This design was run with a modified .lib file in place of the original IHP SG13G2 PDK's. Gate delays, capacitances and power were changed (see the excerpt below), so these are not the results of the original IHP SG13G2. The PDK's .lef, .gds and wire RC files are unchanged.

==> src/rtl/ssbr_deser_4.sv <==
// ssbr_deser_4: consumer of the bidirectional serial shift register's output.
// Waits out the register's pipeline delay after a start pulse. Reassembles the
// serial stream into WIDTH-bit words, LSB first when shifting right and MSB
// first when shifting left. Delivers the words through a 2-entry buffer with a
// valid/ready handshake.
module ssbr_deser_4 #(
    parameter int WIDTH = 4,
    parameter int DEPTH = 4
) (
    input  logic             clk,
    input  logic             rst_n,
    input  logic             ser_in,
    input  logic             dir,
    input  logic             start,
    input  logic [2:0]       nwords,
    output logic [WIDTH-1:0] out_data,
    output logic             out_valid,
    input  logic             out_ready,
    output logic             busy,
    output logic             overflow,
    output logic             frame_err,
    input  logic             clr_err
);

    localparam int BW = (WIDTH > 1) ? $clog2(WIDTH) : 1;
    localparam int AW = $clog2(DEPTH + 1);

    typedef enum logic [1:0] {IDLE, ALIGN, COLLECT} state_t;

    state_t           state;
    state_t           state_next;

    logic [AW-1:0]    align_cnt;
    logic [AW-1:0]    align_load;
    logic [BW-1:0]    bit_cnt;
    logic [3:0]       word_cnt;
    logic [3:0]       nwords_q;
    logic             dir_q;
    logic [WIDTH-1:0] acc;
    logic [WIDTH-1:0] word_next;
    logic             word_done;
    logic             last_word;

    logic [WIDTH-1:0] buf_mem [2];
    logic             wr_ptr;
    logic             rd_ptr;
    logic [1:0]       count;
    logic             push;
    logic             pop;
    logic             full;
    logic             push_ok;
    logic             frame_evt;
    logic             ovf_evt;

    // Right shifts reach QR one stage later than left shifts reach QL, so the
    // align counter is preloaded with latency-1 chosen by the live dir input.
    assign align_load = dir ? AW'(DEPTH - 1) : AW'(DEPTH - 2);

    // Word assembly and the completion/last-word conditions for this cycle
    always_comb begin
        word_next = dir_q ? {ser_in, acc[WIDTH-1:1]} : {acc[WIDTH-2:0], ser_in};
        word_done = (state == COLLECT) && (bit_cnt == BW'(WIDTH - 1));
        last_word = word_done && ((word_cnt + 4'd1) == nwords_q);
    end

    // Next-state logic: idle until start, wait out the pipeline, then collect
    always_comb begin
        state_next = state;
        case (state)
            IDLE: begin
                if (start) begin
                    state_next = (align_load == '0) ? COLLECT : ALIGN;
                end
            end
            ALIGN: begin
                if (align_cnt <= AW'(1)) begin
                    state_next = COLLECT;
                end
            end
            COLLECT: begin
                if (last_word) begin
                    state_next = IDLE;
                end
            end
            default: state_next = IDLE;
        endcase
    end

    // State register
    always_ff @(posedge clk or negedge rst_n) begin
        if (!rst_n) begin
            state <= IDLE;
        end else begin
            state <= state_next;
        end
    end

    // Stream bookkeeping: latch the stream setup on start, then count bits and words
    always_ff @(posedge clk or negedge rst_n) begin
        if (!rst_n) begin
            align_cnt <= '0;
            bit_cnt   <= '0;
            word_cnt  <= '0;
            nwords_q  <= '0;
            dir_q     <= 1'b0;
            acc       <= '0;
        end else begin
            case (state)
                IDLE: begin
                    if (start) begin
                        dir_q     <= dir;
                        nwords_q  <= (nwords == 3'd0) ? 4'd8 : {1'b0, nwords};
                        align_cnt <= align_load;
                        bit_cnt   <= '0;
                        word_cnt  <= '0;
                    end
                end
                ALIGN: begin
                    if (align_cnt != '0) begin
                        align_cnt <= align_cnt - AW'(1);
                    end
                end
                COLLECT: begin
                    acc <= word_next;
                    if (word_done) begin
                        bit_cnt  <= '0;
                        word_cnt <= word_cnt + 4'd1;
                    end else begin
                        bit_cnt <= bit_cnt + BW'(1);
                    end
                end
                default: ;
            endcase
        end
    end

    assign push    = word_done;
    assign pop     = out_valid && out_ready;
    assign full    = (count == 2'd2);
    assign push_ok = push && (!full || pop);

    // Two-entry output FIFO; a pop in the same cycle frees room for a full-buffer push
    always_ff @(posedge clk or negedge rst_n) begin
        if (!rst_n) begin
            buf_mem[0] <= '0;
            buf_mem[1] <= '0;
            wr_ptr     <= 1'b0;
            rd_ptr     <= 1'b0;
            count      <= 2'd0;
        end else begin
            if (push_ok) begin
                buf_mem[wr_ptr] <= word_next;
                wr_ptr          <= ~wr_ptr;
            end
            if (pop) begin
                rd_ptr <= ~rd_ptr;
            end
            case ({push_ok, pop})
                2'b10:   count <= count + 2'd1;
                2'b01:   count <= count - 2'd1;
                default: ;
            endcase
        end
    end

    assign out_data  = buf_mem[rd_ptr];
    assign out_valid = (count != 2'd0);
    assign busy      = (state != IDLE);

    assign frame_evt = (state != IDLE) && (start || (dir != dir_q));
    assign ovf_evt   = push && full && !pop;

    // Sticky error flags; a new error in the clearing cycle keeps the flag set
    always_ff @(posedge clk or negedge rst_n) begin
        if (!rst_n) begin
            overflow  <= 1'b0;
            frame_err <= 1'b0;
        end else begin
            overflow  <= (overflow && !clr_err) || ovf_evt;
            frame_err <= (frame_err && !clr_err) || frame_evt;
        end
    end

endmodule
==> config.mk <==
export PLATFORM = ihp-sg13g2
export DESIGN_NAME = ssbr_deser_4
export DESIGN_NICKNAME = d
export VERILOG_FILES = /design/src/rtl/ssbr_deser_4.sv
export SDC_FILE = /design/constraint.sdc
export NUM_CORES = 1
export LEC_CHECK = 0
export CORE_UTILIZATION = 60
export CTS_BUF_LIST = sg13g2_buf_16
export DETAILED_ROUTE_END_ITERATION = 6
export DONT_BUFFER_PORTS = 1
export LIB_FILES = /design/modified/sg13g2_stdcell_typ_1p20V_25C.lib
export PLACE_DENSITY = 0.8
export SLEW_MARGIN = 10
export SYNTH_ARGS = -nofsm -noshare
export SYNTH_HDL_FRONTEND = slang
export SYNTH_SLANG_ARGS = --single-unit
==> constraint.sdc <==
create_clock -name clk -period 1.05 [get_ports clk]
set_input_delay 0.1575 -clock clk [delete_from_list [all_inputs] [get_ports clk]]
set_output_delay 0.1575 -clock clk [all_outputs]
set_load 0.02 [all_outputs]
==> ihp-sg13g2_excerpts/config.mk <==
# From ihp-sg13g2/config.mk (excerpt)
# The design's config.mk overrides what is set with ?=.
export DONT_USE_CELLS += \
sg13g2_lgcp_1 \
sg13g2_sighold \
sg13g2_slgcp_1 \
sg13g2_dfrbp_2
export MIN_ROUTING_LAYER    ?= Metal2
export MAX_ROUTING_LAYER    ?= Metal5
==> ihp-sg13g2_excerpts/tech.lef <==
# From ihp-sg13g2/lef/sg13g2_tech.lef (excerpt)
LAYER Metal1
  TYPE ROUTING ;
  DIRECTION HORIZONTAL ;
  PITCH 0.42 ;
  WIDTH 0.16 ;
END Metal1
LAYER Metal2
  TYPE ROUTING ;
  DIRECTION VERTICAL ;
  PITCH 0.48 ;
  WIDTH 0.20 ;
END Metal2
LAYER Metal3
  TYPE ROUTING ;
  DIRECTION HORIZONTAL ;
  PITCH 0.42 ;
  WIDTH 0.20 ;
END Metal3
LAYER Metal4
  TYPE ROUTING ;
  DIRECTION VERTICAL ;
  PITCH 0.48 ;
  WIDTH 0.20 ;
END Metal4
LAYER Metal5
  TYPE ROUTING ;
  DIRECTION HORIZONTAL ;
  PITCH 0.42 ;
  WIDTH 0.20 ;
END Metal5
# From ihp-sg13g2/lef/sg13g2_stdcell.lef (excerpt)
SITE CoreSite
  CLASS CORE ;
  SIZE 0.48 BY 3.78 ;
END CoreSite
==> ihp-sg13g2_excerpts/setRC.tcl <==
# From ihp-sg13g2/setRC.tcl (excerpt)
# Resistance in kohm and capacitance in pF, per um of wire. Final timing uses extracted values instead.
set_layer_rc -layer Metal2 -resistance 2.53519E-03 -capacitance 1.69121E-04
set_layer_rc -layer Metal3 -resistance 1.54329E-03 -capacitance 1.82832E-04
set_layer_rc -layer Metal4 -resistance 6.31424E-04 -capacitance 1.66454E-04
set_layer_rc -layer Metal5 -resistance 6.84051E-04 -capacitance 8.57431E-05
set_wire_rc -signal -resistance 2.07259E-03 -capacitance 1.73072E-04
set_wire_rc -clock -resistance 2.48603E-03 -capacitance 1.44812E-04
==> ihp-sg13g2_excerpts/modified/cells.lib <==
/* Modified .lib (not the original IHP SG13G2 values) */
/* Excerpt of the modified library that the flow read. It holds, for a selection of cell families,
   the type with the most total area after synthesis (run 1). It also covers part of the worst setup
   path after layout (run 1). Some of that path's arcs have their delay table, with only the index
   points near the path's slews and loads. Where several tables fit an arc's edges, the slowest sets
   its delay; tables that set no delay on this path are left out. Further tables are examples, with
   their first few index points only. Everything else is left out. */
/* /design/modified/sg13g2_stdcell_typ_1p20V_25C.lib (modified) */
library (sg13g2_stdcell_typ_1p20V_25C) {
  delay_model : table_lookup;
  capacitive_load_unit (1,pf);
  leakage_power_unit : "1pW";
  time_unit : "1ns";
  voltage_unit : "1V";
  nom_voltage : 1.2;
  power_lut_template (POWER_7x7ds1) {
    variable_1 : input_transition_time;
    variable_2 : total_output_net_capacitance;
  }
  lu_table_template (TIMING_DELAY_7x7ds1) {
    variable_1 : input_net_transition;
    variable_2 : total_output_net_capacitance;
  }
  power_lut_template (passive_POWER_7x1ds1) {
    variable_1 : input_transition_time;
  }
  cell (sg13g2_a21o_1) {
    area : 12.7008;
    cell_leakage_power : 106.058;
    pin (X) {
      direction : "output";
      function : "((A1*A2)+B1)";
      max_capacitance : 0.3;
      timing () {
        related_pin : "A1";
        timing_sense : positive_unate;
        timing_type : combinational;
        cell_rise (TIMING_DELAY_7x7ds1) {
          index_1 ("0.0186, 0.0966, 0.174");
          index_2 ("0.001, 0.0234");
          values ( \
            "0.0807687, 0.15146", \
            "0.116643, 0.187459", \
            "0.142067, 0.214006" \
          );
        }
      }
    }
    pin (A1) {
      direction : "input";
      capacitance : 0.00271758;
    }
    pin (A2) {
      direction : "input";
      capacitance : 0.00280734;
    }
    pin (B1) {
      direction : "input";
      capacitance : 0.00263163;
    }
  }
  cell (sg13g2_and4_1) {
    area : 14.5152;
    cell_leakage_power : 110.894;
    pin (X) {
      direction : "output";
      function : "(A*B*C*D)";
      max_capacitance : 0.3;
      timing () {
        related_pin : "A";
        timing_sense : positive_unate;
        timing_type : combinational;
        cell_rise (TIMING_DELAY_7x7ds1) {
          index_1 ("0.0186, 0.0966");
          index_2 ("0.001, 0.0234");
          values ( \
            "0.126299, 0.218282", \
            "0.159685, 0.252428" \
          );
        }
      }
    }
    pin (A) {
      direction : "input";
      capacitance : 0.00227498;
    }
    pin (B) {
      direction : "input";
      capacitance : 0.00239596;
    }
    pin (C) {
      direction : "input";
      capacitance : 0.00239154;
    }
    pin (D) {
      direction : "input";
      capacitance : 0.00239918;
    }
  }
  cell (sg13g2_buf_2) {
    area : 9.072;
    cell_leakage_power : 136.159;
    pin (X) {
      direction : "output";
      function : "A";
      max_capacitance : 0.6;
      timing () {
        related_pin : "A";
        timing_sense : positive_unate;
        timing_type : combinational;
        cell_rise (TIMING_DELAY_7x7ds1) {
          index_1 ("0.0186, 0.0966, 0.174");
          index_2 ("0.001, 0.0468");
          values ( \
            "0.0420512, 0.0946515", \
            "0.0701313, 0.123542", \
            "0.0882998, 0.142822" \
          );
        }
      }
    }
    pin (A) {
      direction : "input";
      capacitance : 0.00222637;
    }
  }
  cell (sg13g2_dfrbpq_1) {
    area : 48.9888;
    cell_leakage_power : 255.258;
    pin (Q) {
      direction : "output";
      function : "IQ";
      max_capacitance : 0.3;
      timing () {
        related_pin : "CLK";
        timing_sense : non_unate;
        timing_type : rising_edge;
        cell_fall (TIMING_DELAY_7x7ds1) {
          index_1 ("0.0186, 0.0966");
          index_2 ("0.001, 0.0234, 0.039");
          values ( \
            "0.111085, 0.150565, 0.175486", \
            "0.138164, 0.177734, 0.202754" \
          );
        }
      }
    }
    pin (CLK) {
      direction : "input";
      capacitance : 0.00227114;
      internal_power () {
        rise_power (passive_POWER_7x1ds1) {
          index_1 ("0.0186, 0.0966, 0.174");
          values ( \
            "0.00784323, 0.00756895, 0.0075877" \
          );
        }
      }
    }
    pin (D) {
      direction : "input";
      capacitance : 0.00116409;
    }
    pin (RESET_B) {
      direction : "input";
      capacitance : 0.00417106;
    }
    ff (IQ,IQN) {
      clear : "RESET_B'";
      clocked_on : "CLK";
      next_state : "D";
    }
  }
  cell (sg13g2_inv_1) {
    area : 5.4432;
    cell_leakage_power : 32.1316;
    pin (Y) {
      direction : "output";
      function : "!(A)";
      max_capacitance : 0.3;
      timing () {
        related_pin : "A";
        timing_sense : negative_unate;
        timing_type : combinational;
        cell_rise (TIMING_DELAY_7x7ds1) {
          index_1 ("0.0186, 0.0966");
          index_2 ("0.001, 0.0234");
          values ( \
            "0.0213873, 0.0882928", \
            "0.0414267, 0.132474" \
          );
        }
      }
    }
    pin (A) {
      direction : "input";
      capacitance : 0.00232263;
    }
  }
  cell (sg13g2_mux2_1) {
    area : 18.144;
    cell_leakage_power : 157.657;
    pin (X) {
      direction : "output";
      function : "(!S*A0)+(S*A1)";
      max_capacitance : 0.3;
      timing () {
        related_pin : "S";
        timing_sense : negative_unate;
        timing_type : combinational;
        when : "(A0 * !A1)";
        cell_fall (TIMING_DELAY_7x7ds1) {
          index_1 ("0.0966, 0.174");
          index_2 ("0.001, 0.0234");
          values ( \
            "0.202951, 0.280836", \
            "0.228054, 0.305801" \
          );
        }
      }
      internal_power () {
        related_pin : "S";
        rise_power (POWER_7x7ds1) {
          index_1 ("0.0186, 0.0966");
          index_2 ("0.001, 0.0234, 0.039");
          values ( \
            "0.00662604, 0.00690388, 0.00692396", \
            "0.00655936, 0.00682311, 0.00686574" \
          );
        }
      }
    }
    pin (A0) {
      direction : "input";
      capacitance : 0.00278055;
    }
    pin (A1) {
      direction : "input";
      capacitance : 0.00288461;
    }
    pin (S) {
      direction : "input";
      capacitance : 0.00505031;
    }
  }
  cell (sg13g2_nand2b_2) {
    area : 14.5152;
    pin (Y) {
      direction : "output";
      function : "!(!A_N*B)";
      max_capacitance : 0.6;
      timing () {
        related_pin : "A_N";
        timing_sense : positive_unate;
        timing_type : combinational;
        cell_fall (TIMING_DELAY_7x7ds1) {
          index_1 ("0.0186, 0.0966");
          index_2 ("0.001, 0.0468, 0.078");
          values ( \
            "0.0606338, 0.135528, 0.183581", \
            "0.0881186, 0.163174, 0.21129" \
          );
        }
      }
    }
    pin (A_N) {
      direction : "input";
      capacitance : 0.00164976;
    }
    pin (B) {
      direction : "input";
      capacitance : 0.00421174;
    }
  }
  cell (sg13g2_nand3_1) {
    area : 9.072;
    cell_leakage_power : 39.2332;
    pin (Y) {
      direction : "output";
      function : "!(A*B*C)";
      max_capacitance : 0.3;
    }
    pin (A) {
      direction : "input";
      capacitance : 0.00215983;
    }
    pin (B) {
      direction : "input";
      capacitance : 0.00225712;
    }
    pin (C) {
      direction : "input";
      capacitance : 0.00223438;
    }
  }
  cell (sg13g2_nor3_1) {
    area : 9.072;
    cell_leakage_power : 46.5912;
    pin (Y) {
      direction : "output";
      function : "!(A+B+C)";
      max_capacitance : 0.3;
    }
    pin (A) {
      direction : "input";
      capacitance : 0.00255933;
    }
    pin (B) {
      direction : "input";
      capacitance : 0.00256892;
    }
    pin (C) {
      direction : "input";
      capacitance : 0.00246395;
    }
  }
  cell (sg13g2_nor3_2) {
    area : 16.3296;
    pin (Y) {
      direction : "output";
      function : "!(A+B+C)";
      max_capacitance : 0.6;
      timing () {
        related_pin : "B";
        timing_sense : negative_unate;
        timing_type : combinational;
        cell_rise (TIMING_DELAY_7x7ds1) {
          index_1 ("0.0186, 0.0966");
          index_2 ("0.001, 0.0468");
          values ( \
            "0.0433473, 0.180495", \
            "0.0597932, 0.199987" \
          );
        }
      }
    }
    pin (A) {
      direction : "input";
      capacitance : 0.00489574;
    }
    pin (B) {
      direction : "input";
      capacitance : 0.00488903;
    }
    pin (C) {
      direction : "input";
      capacitance : 0.00473607;
    }
  }
  cell (sg13g2_o21ai_1) {
    area : 9.072;
    cell_leakage_power : 73.4512;
    pin (Y) {
      direction : "output";
      function : "!((A1+A2)*B1)";
      max_capacitance : 0.3;
      timing () {
        related_pin : "A1";
        timing_sense : negative_unate;
        timing_type : combinational;
        cell_rise (TIMING_DELAY_7x7ds1) {
          index_1 ("0.0186, 0.0966");
          index_2 ("0.001, 0.0234");
          values ( \
            "0.0748625, 0.250462", \
            "0.10679, 0.286756" \
          );
        }
      }
      internal_power () {
        related_pin : "B1";
        rise_power (POWER_7x7ds1) {
          index_1 ("0.0186, 0.0966");
          index_2 ("0.001, 0.0234");
          values ( \
            "0.00122556, 0.00159721", \
            "0.00111457, 0.0014264" \
          );
        }
      }
    }
    pin (A1) {
      direction : "input";
      capacitance : 0.00293325;
    }
    pin (A2) {
      direction : "input";
      capacitance : 0.00290632;
    }
    pin (B1) {
      direction : "input";
      capacitance : 0.00279238;
    }
  }
  cell (sg13g2_or2_1) {
    area : 9.072;
    cell_leakage_power : 80.4265;
    pin (X) {
      direction : "output";
      function : "(A+B)";
      max_capacitance : 0.3;
      timing () {
        related_pin : "A";
        timing_sense : positive_unate;
        timing_type : combinational;
        cell_fall (TIMING_DELAY_7x7ds1) {
          index_1 ("0.0186, 0.0966, 0.174");
          index_2 ("0.001, 0.0234, 0.039");
          values ( \
            "0.0602734, 0.102294, 0.125713", \
            "0.0793572, 0.121913, 0.145352", \
            "0.0926867, 0.136336, 0.159955" \
          );
        }
      }
    }
    pin (A) {
      direction : "input";
      capacitance : 0.00241938;
    }
    pin (B) {
      direction : "input";
      capacitance : 0.00225118;
    }
  }
  cell (sg13g2_xnor2_1) {
    area : 14.5152;
    cell_leakage_power : 72.0638;
    pin (Y) {
      direction : "output";
      function : "!(A^B)";
      max_capacitance : 0.3;
      timing () {
        related_pin : "A";
        timing_sense : non_unate;
        timing_type : combinational;
        cell_rise (TIMING_DELAY_7x7ds1) {
          index_1 ("0.0186, 0.0966");
          index_2 ("0.001, 0.0234");
          values ( \
            "0.0386212, 0.132355", \
            "0.0581758, 0.155194" \
          );
        }
      }
    }
    pin (A) {
      direction : "input";
      capacitance : 0.0047223;
    }
    pin (B) {
      direction : "input";
      capacitance : 0.00427418;
    }
  }
}
Results with the modified .lib:
# The excerpt's cells in the synthesized netlist (run 1)
# synth_cells_by_type
cell	count	total_area_um2
dfrbpq_1	34	1665.6
mux2_1	26	471.7
o21ai_1	14	127.0
xnor2_1	6	87.1
nand3_1	6	54.4
a21o_1	4	50.8
inv_1	9	49.0
or2_1	5	45.4
nor3_1	4	36.3
buf_2	3	27.2
nor3_2	1	16.3
and4_1	1	14.5
nand2b_2	1	14.5
types not in the excerpt (13)	38	379.1
total	152	3039.0

# Worst setup path after layout (run 1), arc by arc
# Extracted parasitics: loads include the wires, and delays are computed at the effective capacitance, not at the whole load.
# layout_launch
kind	register -> register
launch_clk_at_ns	0.1066
# layout_arcs
cell	arc	edge_in_out	wire_delay_in_ns	input_transition_ns	fanout	output_load_pF	arc_delay_ns	t_out_ns
dfrbpq_1	CLK to Q	rise to fall	0.0000	0.0147	8	0.0293	0.1584	0.2651
nand2b_2	A_N to Y	fall to fall	0.0002	0.0686	4	0.0146	0.1005	0.3658
or2_1	A to X	fall to fall	0.0001	0.0413	6	0.0283	0.1152	0.4811
nor3_2	B to Y	fall to rise	0.0002	0.0646	5	0.0352	0.1566	0.6379
mux2_1	S to X	rise to fall	0.0004	0.1658	1	0.0017	0.2280	0.8662
# layout_capture
arrival_time_ns	0.8662
required_ns	1.0705
slack_ns	0.2043

Results with the modified .lib:
==> results of run 1 <==
through the flow:
stage	util (%)	power (uW)	hold WS (ns)	instances
after global placement	62.1	2780	0.214	148
after CTS	71.3	4160	0.115	163
final	71.3	4130	0.121	163
after floorplan	-	2650	0.201	152
after detailed placement	62.1	2830	0.217	148
after global routing	71.3	4360	0.118	163
routing by layer:
metal | share of wire, % | up-vias | GRT usage, %
Metal1 | - | 574 | -
Metal2 | 60 | 479 | 18.9
Metal3 | 37 | 25 | 7.75
Metal4 | 2.7 | 0 | 0
Metal5 | 0 | - | 0
flip-flops by register name, indices dropped and copies added, names as in the netlist:
register / cells
overflow: 1
dir_q: 1
state: 2
word_cnt: 4
bit_cnt: 2
count: 2
buf_mem: 8
frame_err: 1
align_cnt: 3
acc: 4
nwords_q: 4
wr_ptr: 1
rd_ptr: 1
placed cells by master (no fill, tap or decap), drive strengths merged:
master,n
o21ai,14
nor3,5
nand3,6
nor4,2
a21o,4
nand2b,6
mux2,26
or2,5
nor2b,2
inv,15
nand3b,1
buf,13
a21oi,4
and4,1
a22oi,4
dfrbpq,34
nor2,5
xor2,4
nand2,6
xnor2,6
power by group:
| part | switching (uW) | total [uW] | internal (uW) |
|---|---|---|---|
| clock network | 396 | 1290 | 897 |
| logic | 420 | 839 | 419 |
| registers | 270 | 1990 | 1720 |
layout make-up:
type	instances	area, sq um	share of cell area (%)
timing repair buffer	4	29.0	0.848
clock inverter	6	32.7	0.954
multi-input combinational	101	1240	36.2
clock buffer	9	408	11.9
sequential	34	1670	48.7
inverter	9	49.0	1.43
cells in the mapped netlist:
cell      instances  share of area (%)
nor3_2            1               0.54
nand2b_2          1               0.48
nor4_1            2               0.72
dfrbpq_1         34                 55
xor2_1            4                1.9
xnor2_1           6                2.9
nand3b_1          1               0.42
nand2_1           6                1.4
nor3_1            4                1.2
a22oi_1           4                1.4
buf_2             3               0.90
inv_1             9                1.6
and4_1            1               0.48
o21ai_1          14                4.2
nand3_1           6                1.8
buf_8             1               0.78
buf_4             1               0.48
buf_1             3               0.72
nor2_2            1               0.36
nand2b_1          5                1.5
a21oi_1           4                1.2
mux2_1           26                 16
nor2_1            4               0.96
nor2b_1           2               0.60
or2_1             5                1.5
a21o_1            4                1.7
path summary, 6_finish.rpt:
| kind | startpoint | to | slack [ns] | cells past startpoint |
|---|---|---|---|---|
| setup / recovery | state[0] | buf_mem[4] | 0.20 | 4 |
| hold / removal | rst_n | word_cnt[1] | 0.12 | 0 |
| setup reg to reg | state[0] | buf_mem[4] | 0.20 | 4 |
| hold reg to reg | align_cnt[2] | align_cnt[2] | 0.22 | 2 |
| max in group asynchronous | rst_n | dir_q | 0.91 | 0 |
| min in group clk | clr_err | frame_err | 0.12 | 1 |
logic make-up after synthesis:
kind of cell	Yosys count	share of synthesized area (%)
AND/OR/NAND/NOR	39	11.9
flip-flops	34	54.8
AO/OA/AOI/OAI	26	8.47
multiplexers	26	15.5
buffers and inverters	17	4.48
XOR/XNOR	10	4.78
==> summary.txt, run 1 <==
Yosys
  • Syn Nets: ~160
  • Synth Register Bits: 34
  • Yosys warns: 1
  • Cells after Synth: 152
  • Mapped cell area: 3040 sq um
  • Register area share after synthesis: 54.8%
  • Mean post-synth cell area: 20.0 sq um
  • Unique cell type count in the Yosys netlist: 26

Drt
  • Vias per cell: 6.61
  • Metal3 Wirelength: 1640 um
  • WL Metal4: 118 um
  • Total wire length: 4430 um
  • WL/cell: 27.2 um
  • Metal2 WL: 2670 um
  • 1st-iter DRT viols: 80
  • Antenna-violating nets left: 0
  • DR pass1 iterations: 4
  • Vias: around 1100
  • # DRC: 0

Clocking
  • Clock root buffer: buf_16
  • CTS Hold Bufs: 0
  • Cts repair resizes: 0
  • Worst-skew pair later-pin latency: ~0.11 ns
  • CTS tree: built
  • Clock transition at path regs: 0.01 ns
  • H-tree depth: 3
  • CTS Buf Count: 9
  • Number of setup buffers added after CTS: 0
  • Clock sink count: 34
  • Clock Path Buffers: 2

Die
  • Initial Util: a little over three fifths
  • # IOs: 18
  • Tap Count: 0
  • Die Y: 106 um
  • Die W: around 110 um
  • Core Area: 4800 sq um
  • # rows: 18
  • Die area: around 11000 sq um

Worst setup path
  • Setup crit start kind: register
  • Crit path DAT: 0.87 ns
  • Crit path max-delay family: simple AND/OR/NAND/NOR gates
  • Crit. End Element: register
  • CP max stage delay: 0.23 ns
  • Critical path buffer and inverter count: 0
  • Crit path kind: register to register
  • Slowest cell on crit path: mux2_1
  • Worst path required time: 1.07 ns
  • Critical Path, Cell by Cell: nand2b_2 -> or2_1 -> nor3_2 -> mux2_1
  • Worst-path maximum fanout: 8

Power and ir drop
  • PwrDens: between 1000 and 1500 nW/um^2
  • Leakage power: 0.0730 uW
  • Worst vdd ir: between 0.007 and 0.008 V

Layout
  • Filler cells: between 150 and 200
  • Synth-to-layout area growth: 12.6%
  • Share of cells above drive strength 1: 7.36%
  • ANT cells: 0
  • Final Cell Area: 3420 sq um
  • Final nets: 169

Place
  • Final estimated routing congestion in global placement: 0.486
  • Placement Setup Slack: 0.214 ns
  • HPWL Detailed: 3150 um
  • Area post-placement: roughly 3000 sq um
  • IO buf count: 0

GRT
  • GRT Residual Overflow: 0
  • Initial antenna violation count: 0
  • First-pass GRT wire length: between 7000 and 8000 um
  • Total track usage: 6.29%
  • Vias in the first global route: 1099
  • Largest net degree at the start of global routing: 35

Timing
  • Max Slew Vio Count: 0
  • Setup Viol. Count Final: 0
  • Fmax: 1180 MHz
  • Slew margin rel.: 93.4%
  • Period minus WS final: approximately 0.85 ns
  • Fin. Hold Viols: 0
  • Setup_tns: 0 ns
  • Max-fanout violation count: 0
  • Fin crit share: 80.5%
  • Final clock skew: between 0.0015 and 0.002 ns
  • Final WS setup: 0.204 ns
  • RSZ-0062 raised after global routing: no
  • Worst slew pin tran: 0.166 ns

Min path
  • Worst min-delay path class: input pin to asynchronous set/reset pin

Run
  • Max-cap viol count: 0

Outcome
  • Status: complete, no violations
(Power assumes the default switching activity.)
==> run 2: changes to the inputs <==
==> constraint.sdc (replaced) <==
create_clock -name clk -period 0.8 [get_ports clk]
set_input_delay 0.12 -clock clk [delete_from_list [all_inputs] [get_ports clk]]
set_output_delay 0.12 -clock clk [all_outputs]
set_load 0.02 [all_outputs]
Results with the modified .lib:
==> run 2 against run 1 <==
- critical path depth grew 1
- wire length shrank 1.1%
- utilization up 0.98 points
- critical path type unchanged
==> summary.txt, run 2 (synthesis gave the netlist of run 1 again) <==
Layout
  • Biggest register: buf_mem
  • Most frequent cells in the layout: dfrbpq_1 (34), mux2_1 (26), inv_1 (15)
  • Final nets: around 180
  • Filler cells: 209
  • Commonest non-fill, non-tap cell in the layout: dfrbpq_1
  • ANT cells: 0
  • Share of cells above drive strength 1: 8.28%
  • Max FFs per register: 8
  • Final Cell Area: around 3500 sq um
  • Synth-to-layout area growth: 14.1%
  • Fin util: 72.3%

Worst setup path
  • Crit path max-delay family: simple AND/OR/NAND/NOR gates
  • Worst-path maximum fanout: 5
  • Worst path required time: 0.82 ns
  • Setup crit start kind: register
  • Slowest cell on crit path: mux2_1
  • Reg2Reg Depth: 5
  • CP max stage delay: 0.18 ns
  • Reg-to-Reg Start: bit_cnt[0]
  • Crit path DAT: roughly 0.77 ns
  • Critical Path, Cell by Cell: nand2_1 -> or2_1 -> nor3_2 -> buf_2 -> mux2_1
  • R2r endpoint: buf_mem[6]
  • Critical path buffer and inverter count: 1
  • FF-to-FF setup slack: ~0.05 ns
  • Crit. End Element: register
  • Critical Path Source: bit_cnt[0]
  • Worst setup path endpoint: buf_mem[6]
  • Critical Path Stages: 5
  • Crit path kind: register to register

Drt
  • Metal3 Wirelength: 1740 um
  • Metal2 WL: 2410 um
  • Total wire length: 4380 um
  • DR pass1 iterations: 4
  • DR top layer: Metal4
  • Vias: 1125
  • 1st-iter DRT viols: 74
  • # DRC: 0
  • WL/cell: 25.9 um
  • WL Metal4: ~230 um
  • Antenna-violating nets left: 0
  • Vias per cell: 6.66

Die
  • Die W: 106 um
  • # IOs: 18
  • Tap Count: 0
  • # rows: 18
  • Die Y: 106 um
  • Core Area: 4800 sq um
  • Die area: around 11000 sq um
  • Initial Util: 63.3%

Min path
  • Worst min-delay path class: input pin to asynchronous set/reset pin

Place
  • HPWL Detailed: 3190 um
  • IO buf count: 0
  • Final estimated routing congestion in global placement: 0.486
  • Area post-placement: 3010 sq um

GRT
  • Vias in the first global route: around 1100
  • Initial antenna violation count: 0
  • GRT Residual Overflow: 0
  • Total track usage: 6.21%
  • Largest net degree at the start of global routing: 35
  • First-pass GRT wire length: about 7300 um

Outcome
  • Status: complete, no violations

Clocking
  • Clock sink count: 34
  • CTS tree: built
  • Clock transition at path regs: around 0.020 ns
  • Clock root buffer: buf_16
  • Clock Path Buffers: 2
  • H-tree depth: 3
  • CTS Buf Count: 9
  • Worst-skew pair later-pin latency: ~0.11 ns

Power and ir drop
  • Leakage power: 0.0704 uW
  • PwrDens: 1570 nW/um^2
  • Total Power: 5430 uW
  • Worst vdd ir: 0.00567 V

Timing
  • Setup Viol. Count Final: 0
  • Max-fanout violation count: 0
  • Period minus WS final: approximately 0.75 ns
  • Worst slew pin tran: 0.197 ns
  • Final clock skew: 0.00173 ns
  • Fmax: 1330 MHz
  • Max Slew Vio Count: 0
  • Slew margin rel.: 92.1%
  • Fin crit share: 93.8%
  • Fin. Hold Viols: 0

Run
  • Max-cap viol count: 0
[run 2: cell count changes in the layout (fill, tap and decap cells not counted)]
cell   delta
buf_1     +4
buf_2     +2
[run 2: report_power, final]
part | switching [uW] | internal, uW
logic | 575 | 565
registers | 317 | 2260
clock network | 535 | 1180
total | 1430 | 4000
[run 2: per-layer routing]
layer | GRT usage (%) | vias to the layer above
Metal4 | 0.0877 | 0
Metal2 | 16.6 | 506
Metal1 | - | 582
Metal5 | 0 | -
Metal3 | 9.10 | 37
[run 2: per-stage QoR]
step | setup WS, ns | instances | setup TNS (ns) | hold WS [ns]
global route | -0.00540 | 169 | -0.00540 | 0.0763
global placement | 0.0979 | 152 | 0 | 0.199
detailed placement | 0.0468 | 152 | 0 | 0.198
finish | 0.0498 | 169 | 0 | 0.0823
floorplan | 0.0428 | 152 | 0 | 0.190
CTS | 0.0330 | 167 | 0 | 0.0797
[run 2: what timing repair did]
| item | 4_1_cts | 5_1_grt |
|---|---|---|
| endpoints found under the setup margin | 0 | 4 |
| setup buffers | 0 | 2 |
| resized for setup | 0 | 0 |
| hold buffers | 0 | 0 |
| hold endpoints to repair | 0 | 0 |
[run 2: how the worst min path moves through the flow]
stage	from	to
global route	rst_n	nwords_q[0]
detailed placement	rst_n	nwords_q[0]
finish	rst_n	nwords_q[0]
CTS	rst_n	nwords_q[0]
floorplan	rst_n	acc[0]
global placement	rst_n	nwords_q[2]
[run 2: final cells by class]
type / instances / area, sq um / area share (%)
repair buffers: 10 / 76.2 / 2.20
multi-input cells: 101 / 1240 / 35.7
inverters: 9 / 49.0 / 1.41
clock buffers: 9 / 408 / 11.8
flip-flops and latches: 34 / 1670 / 48.0
clock inverters: 6 / 32.7 / 0.941
==> run 3: changes to the inputs <==
--- a/config.mk
+++ b/config.mk
@@ -5,12 +5,12 @@
 export SDC_FILE = /design/constraint.sdc
 export NUM_CORES = 1
 export LEC_CHECK = 0
-export CORE_UTILIZATION = 60
+export BUFFER_PORTS_ARGS = -buffer_cell sg13g2_buf_2
+export CORE_UTILIZATION = 58
 export CTS_BUF_LIST = sg13g2_buf_16
 export DETAILED_ROUTE_END_ITERATION = 6
-export DONT_BUFFER_PORTS = 1
 export LIB_FILES = /design/modified/sg13g2_stdcell_typ_1p20V_25C.lib
-export PLACE_DENSITY = 0.8
+export PLACE_DENSITY = 0.82
 export SLEW_MARGIN = 10
 export SYNTH_ARGS = -nofsm -noshare
 export SYNTH_HDL_FRONTEND = slang
Results with the modified .lib:
==> run 3 against run 2 <==
- clock skew rose by 0.0012 ns
- power rose by 2.4%
- critical endpoint is now buf_mem[7]
- hold slack improved by 0.069 ns
- largest power group unchanged
- critical path type unchanged
- worst setup slack improved by 0.00094 ns
- die area rose by 2.3%
- wire length rose by 6.0%
- design area rose by 4.9%
- maximum frequency rose by 0.13%
- via count rose by 1.2%
- utilization rose by 2.0 points
- critical path depth fell by 1
- sequential share of layout area fell by 2.2 points
==> summary.txt, run 3 (synthesis gave the netlist of run 1 again) <==
Power and ir drop
  • Total Power: 5560 uW
  • PwrDens: 1530 nW/um^2
  • Worst vdd ir: ~0.016 V
  • Leakage power: 0.0699 uW

GRT
  • Vias in the first global route: 1202
  • Largest net degree at the start of global routing: 9
  • GRT Residual Overflow: 0
  • Total track usage: 6.33%
  • First-pass GRT wire length: 7630 um
  • Initial antenna violation count: 0

Die
  • Core Area: 4900 sq um
  • Die W: 107 um
  • # rows: 18
  • Initial Util: 62.0%
  • Die area: 11500 sq um
  • Tap Count: 0
  • Die Y: around 110 um
  • # IOs: 18

Timing
  • Period minus WS final: around 0.75 ns
  • Worst slew pin tran: between 0.15 and 0.2 ns
  • Setup_tns: 0 ns
  • RSZ-0062 raised after global routing: no
  • Max Slew Vio Count: 0
  • Setup Viol. Count Final: 0
  • Fmax: 1330 MHz
  • Fin. Hold Viols: 0
  • Slew margin rel.: 93.5%
  • Fin crit share: 93.7%
  • Max-fanout violation count: 0
  • Final clock skew: 0.00296 ns

Clocking
  • CTS Buf Count: 9
  • Clock Path Buffers: 2
  • Clock sink count: 34
  • Clock root buffer: buf_16
  • CTS Hold Bufs: 0
  • Clock transition at path regs: 0.01 ns
  • Number of setup buffers added after CTS: 0
  • Cts repair resizes: 0
  • Worst-skew pair later-pin latency: around 0.11 ns
  • CTS tree: built
  • H-tree depth: 3

Layout
  • ANT cells: 0
  • Fin util: 74.3%
  • Final nets: roughly 190
  • Commonest non-fill, non-tap cell in the layout: dfrbpq_1
  • Max FFs per register: 8
  • Share of cells above drive strength 1: 16.5%
  • Most frequent cells in the layout: dfrbpq_1 (34), mux2_1 (26), buf_2 (18)
  • Filler cells: 206
  • Biggest register: buf_mem
  • Synth-to-layout area growth: 19.8%

Worst setup path
  • FF-to-FF setup slack: slightly above 0.05 ns
  • Crit. End Element: register
  • Worst-path maximum fanout: 5
  • Worst path required time: 0.82 ns
  • Crit path DAT: about 0.77 ns
  • Reg-to-Reg Start: state[0]
  • Setup crit start kind: register
  • Reg2Reg Depth: 4
  • R2r endpoint: buf_mem[7]
  • Crit path kind: register to register

Drt
  • Total wire length: 4640 um
  • Vias per cell: 6.05
  • Antenna-violating nets left: 0
  • WL/cell: ~25 um
  • Vias: 1138
  • # DRC: 0
  • 1st-iter DRT viols: 32
  • DR pass1 iterations: 4

Run
  • Max-cap viol count: 0

Place
  • IO buf count: 17
  • HPWL Detailed: 3590 um
  • Final estimated routing congestion in global placement: 0.474

Min path
  • Hold EP: rd_ptr
  • Hold Path Depth: 3
  • HP Start: out_ready
  • Worst min-delay path class: input pin to register

Outcome
  • Status: complete, no violations
run 3: changes by cell type in the layout (fill, tap and decap cells not counted):
cell,previous run,this run
buf_1,8,11
buf_2,2,18
nand2_1,6,5
nand2_2,0,1
run 3: worst max path at each step:
stage	startpoint	slack (ns)	end	depth (start not counted)
finish	state[0]	0.05	buf_mem[7]	4
global route	state[0]	0.003	buf_mem[4]	4
CTS	bit_cnt[0]	0.03	buf_mem[7]	4
detailed placement	state[0]	0.04	buf_mem[7]	4
global placement	state[0]	0.09	buf_mem[6]	4
floorplan	state[0]	0.04	buf_mem[4]	5
run 3: cell type report:
type	count	area (sq um)	share of cell area [%]
sequential	34	1670	45.8
multi-input combinational	101	1240	34.1
clock buffer	9	408	11.2
timing repair buffer	29	243	6.68
inverter	9	49.0	1.35
clock inverter	6	32.7	0.897
run 3: metrics by stage:
| step | hold WS (ns) | cell area, sq um | setup WS (ns) | instances |
|---|---|---|---|---|
| CTS | 0.147 | 3640 | 0.0307 | 188 |
| global placement | 0.211 | 3200 | 0.0891 | 173 |
| detailed placement | 0.217 | 3200 | 0.0436 | 173 |
| finish | 0.151 | 3640 | 0.0508 | 188 |
| global route | 0.149 | 3640 | 0.00250 | 188 |
| floorplan | 0.190 | 3040 | 0.0428 | 152 |
run 3: critical path: stages, from the launching register on:
cell	delay [ns]
dfrbpq_1	0.13
nand2b_2	0.09
or2_1	0.08
nor3_2	0.13
mux2_1	0.23
run 3: power by group:
group | switching [uW] | internal, uW
Clock | 517 | 1180
Sequential | 320 | 2260
Combinational | 645 | 643
run 3: metal layers:
metal / GRT usage, % / wire length [um]
Metal2: 17.9 / 2750
Metal3: 8.60 / 1810
Metal4: 0 / 77
Metal5: 0 / 0
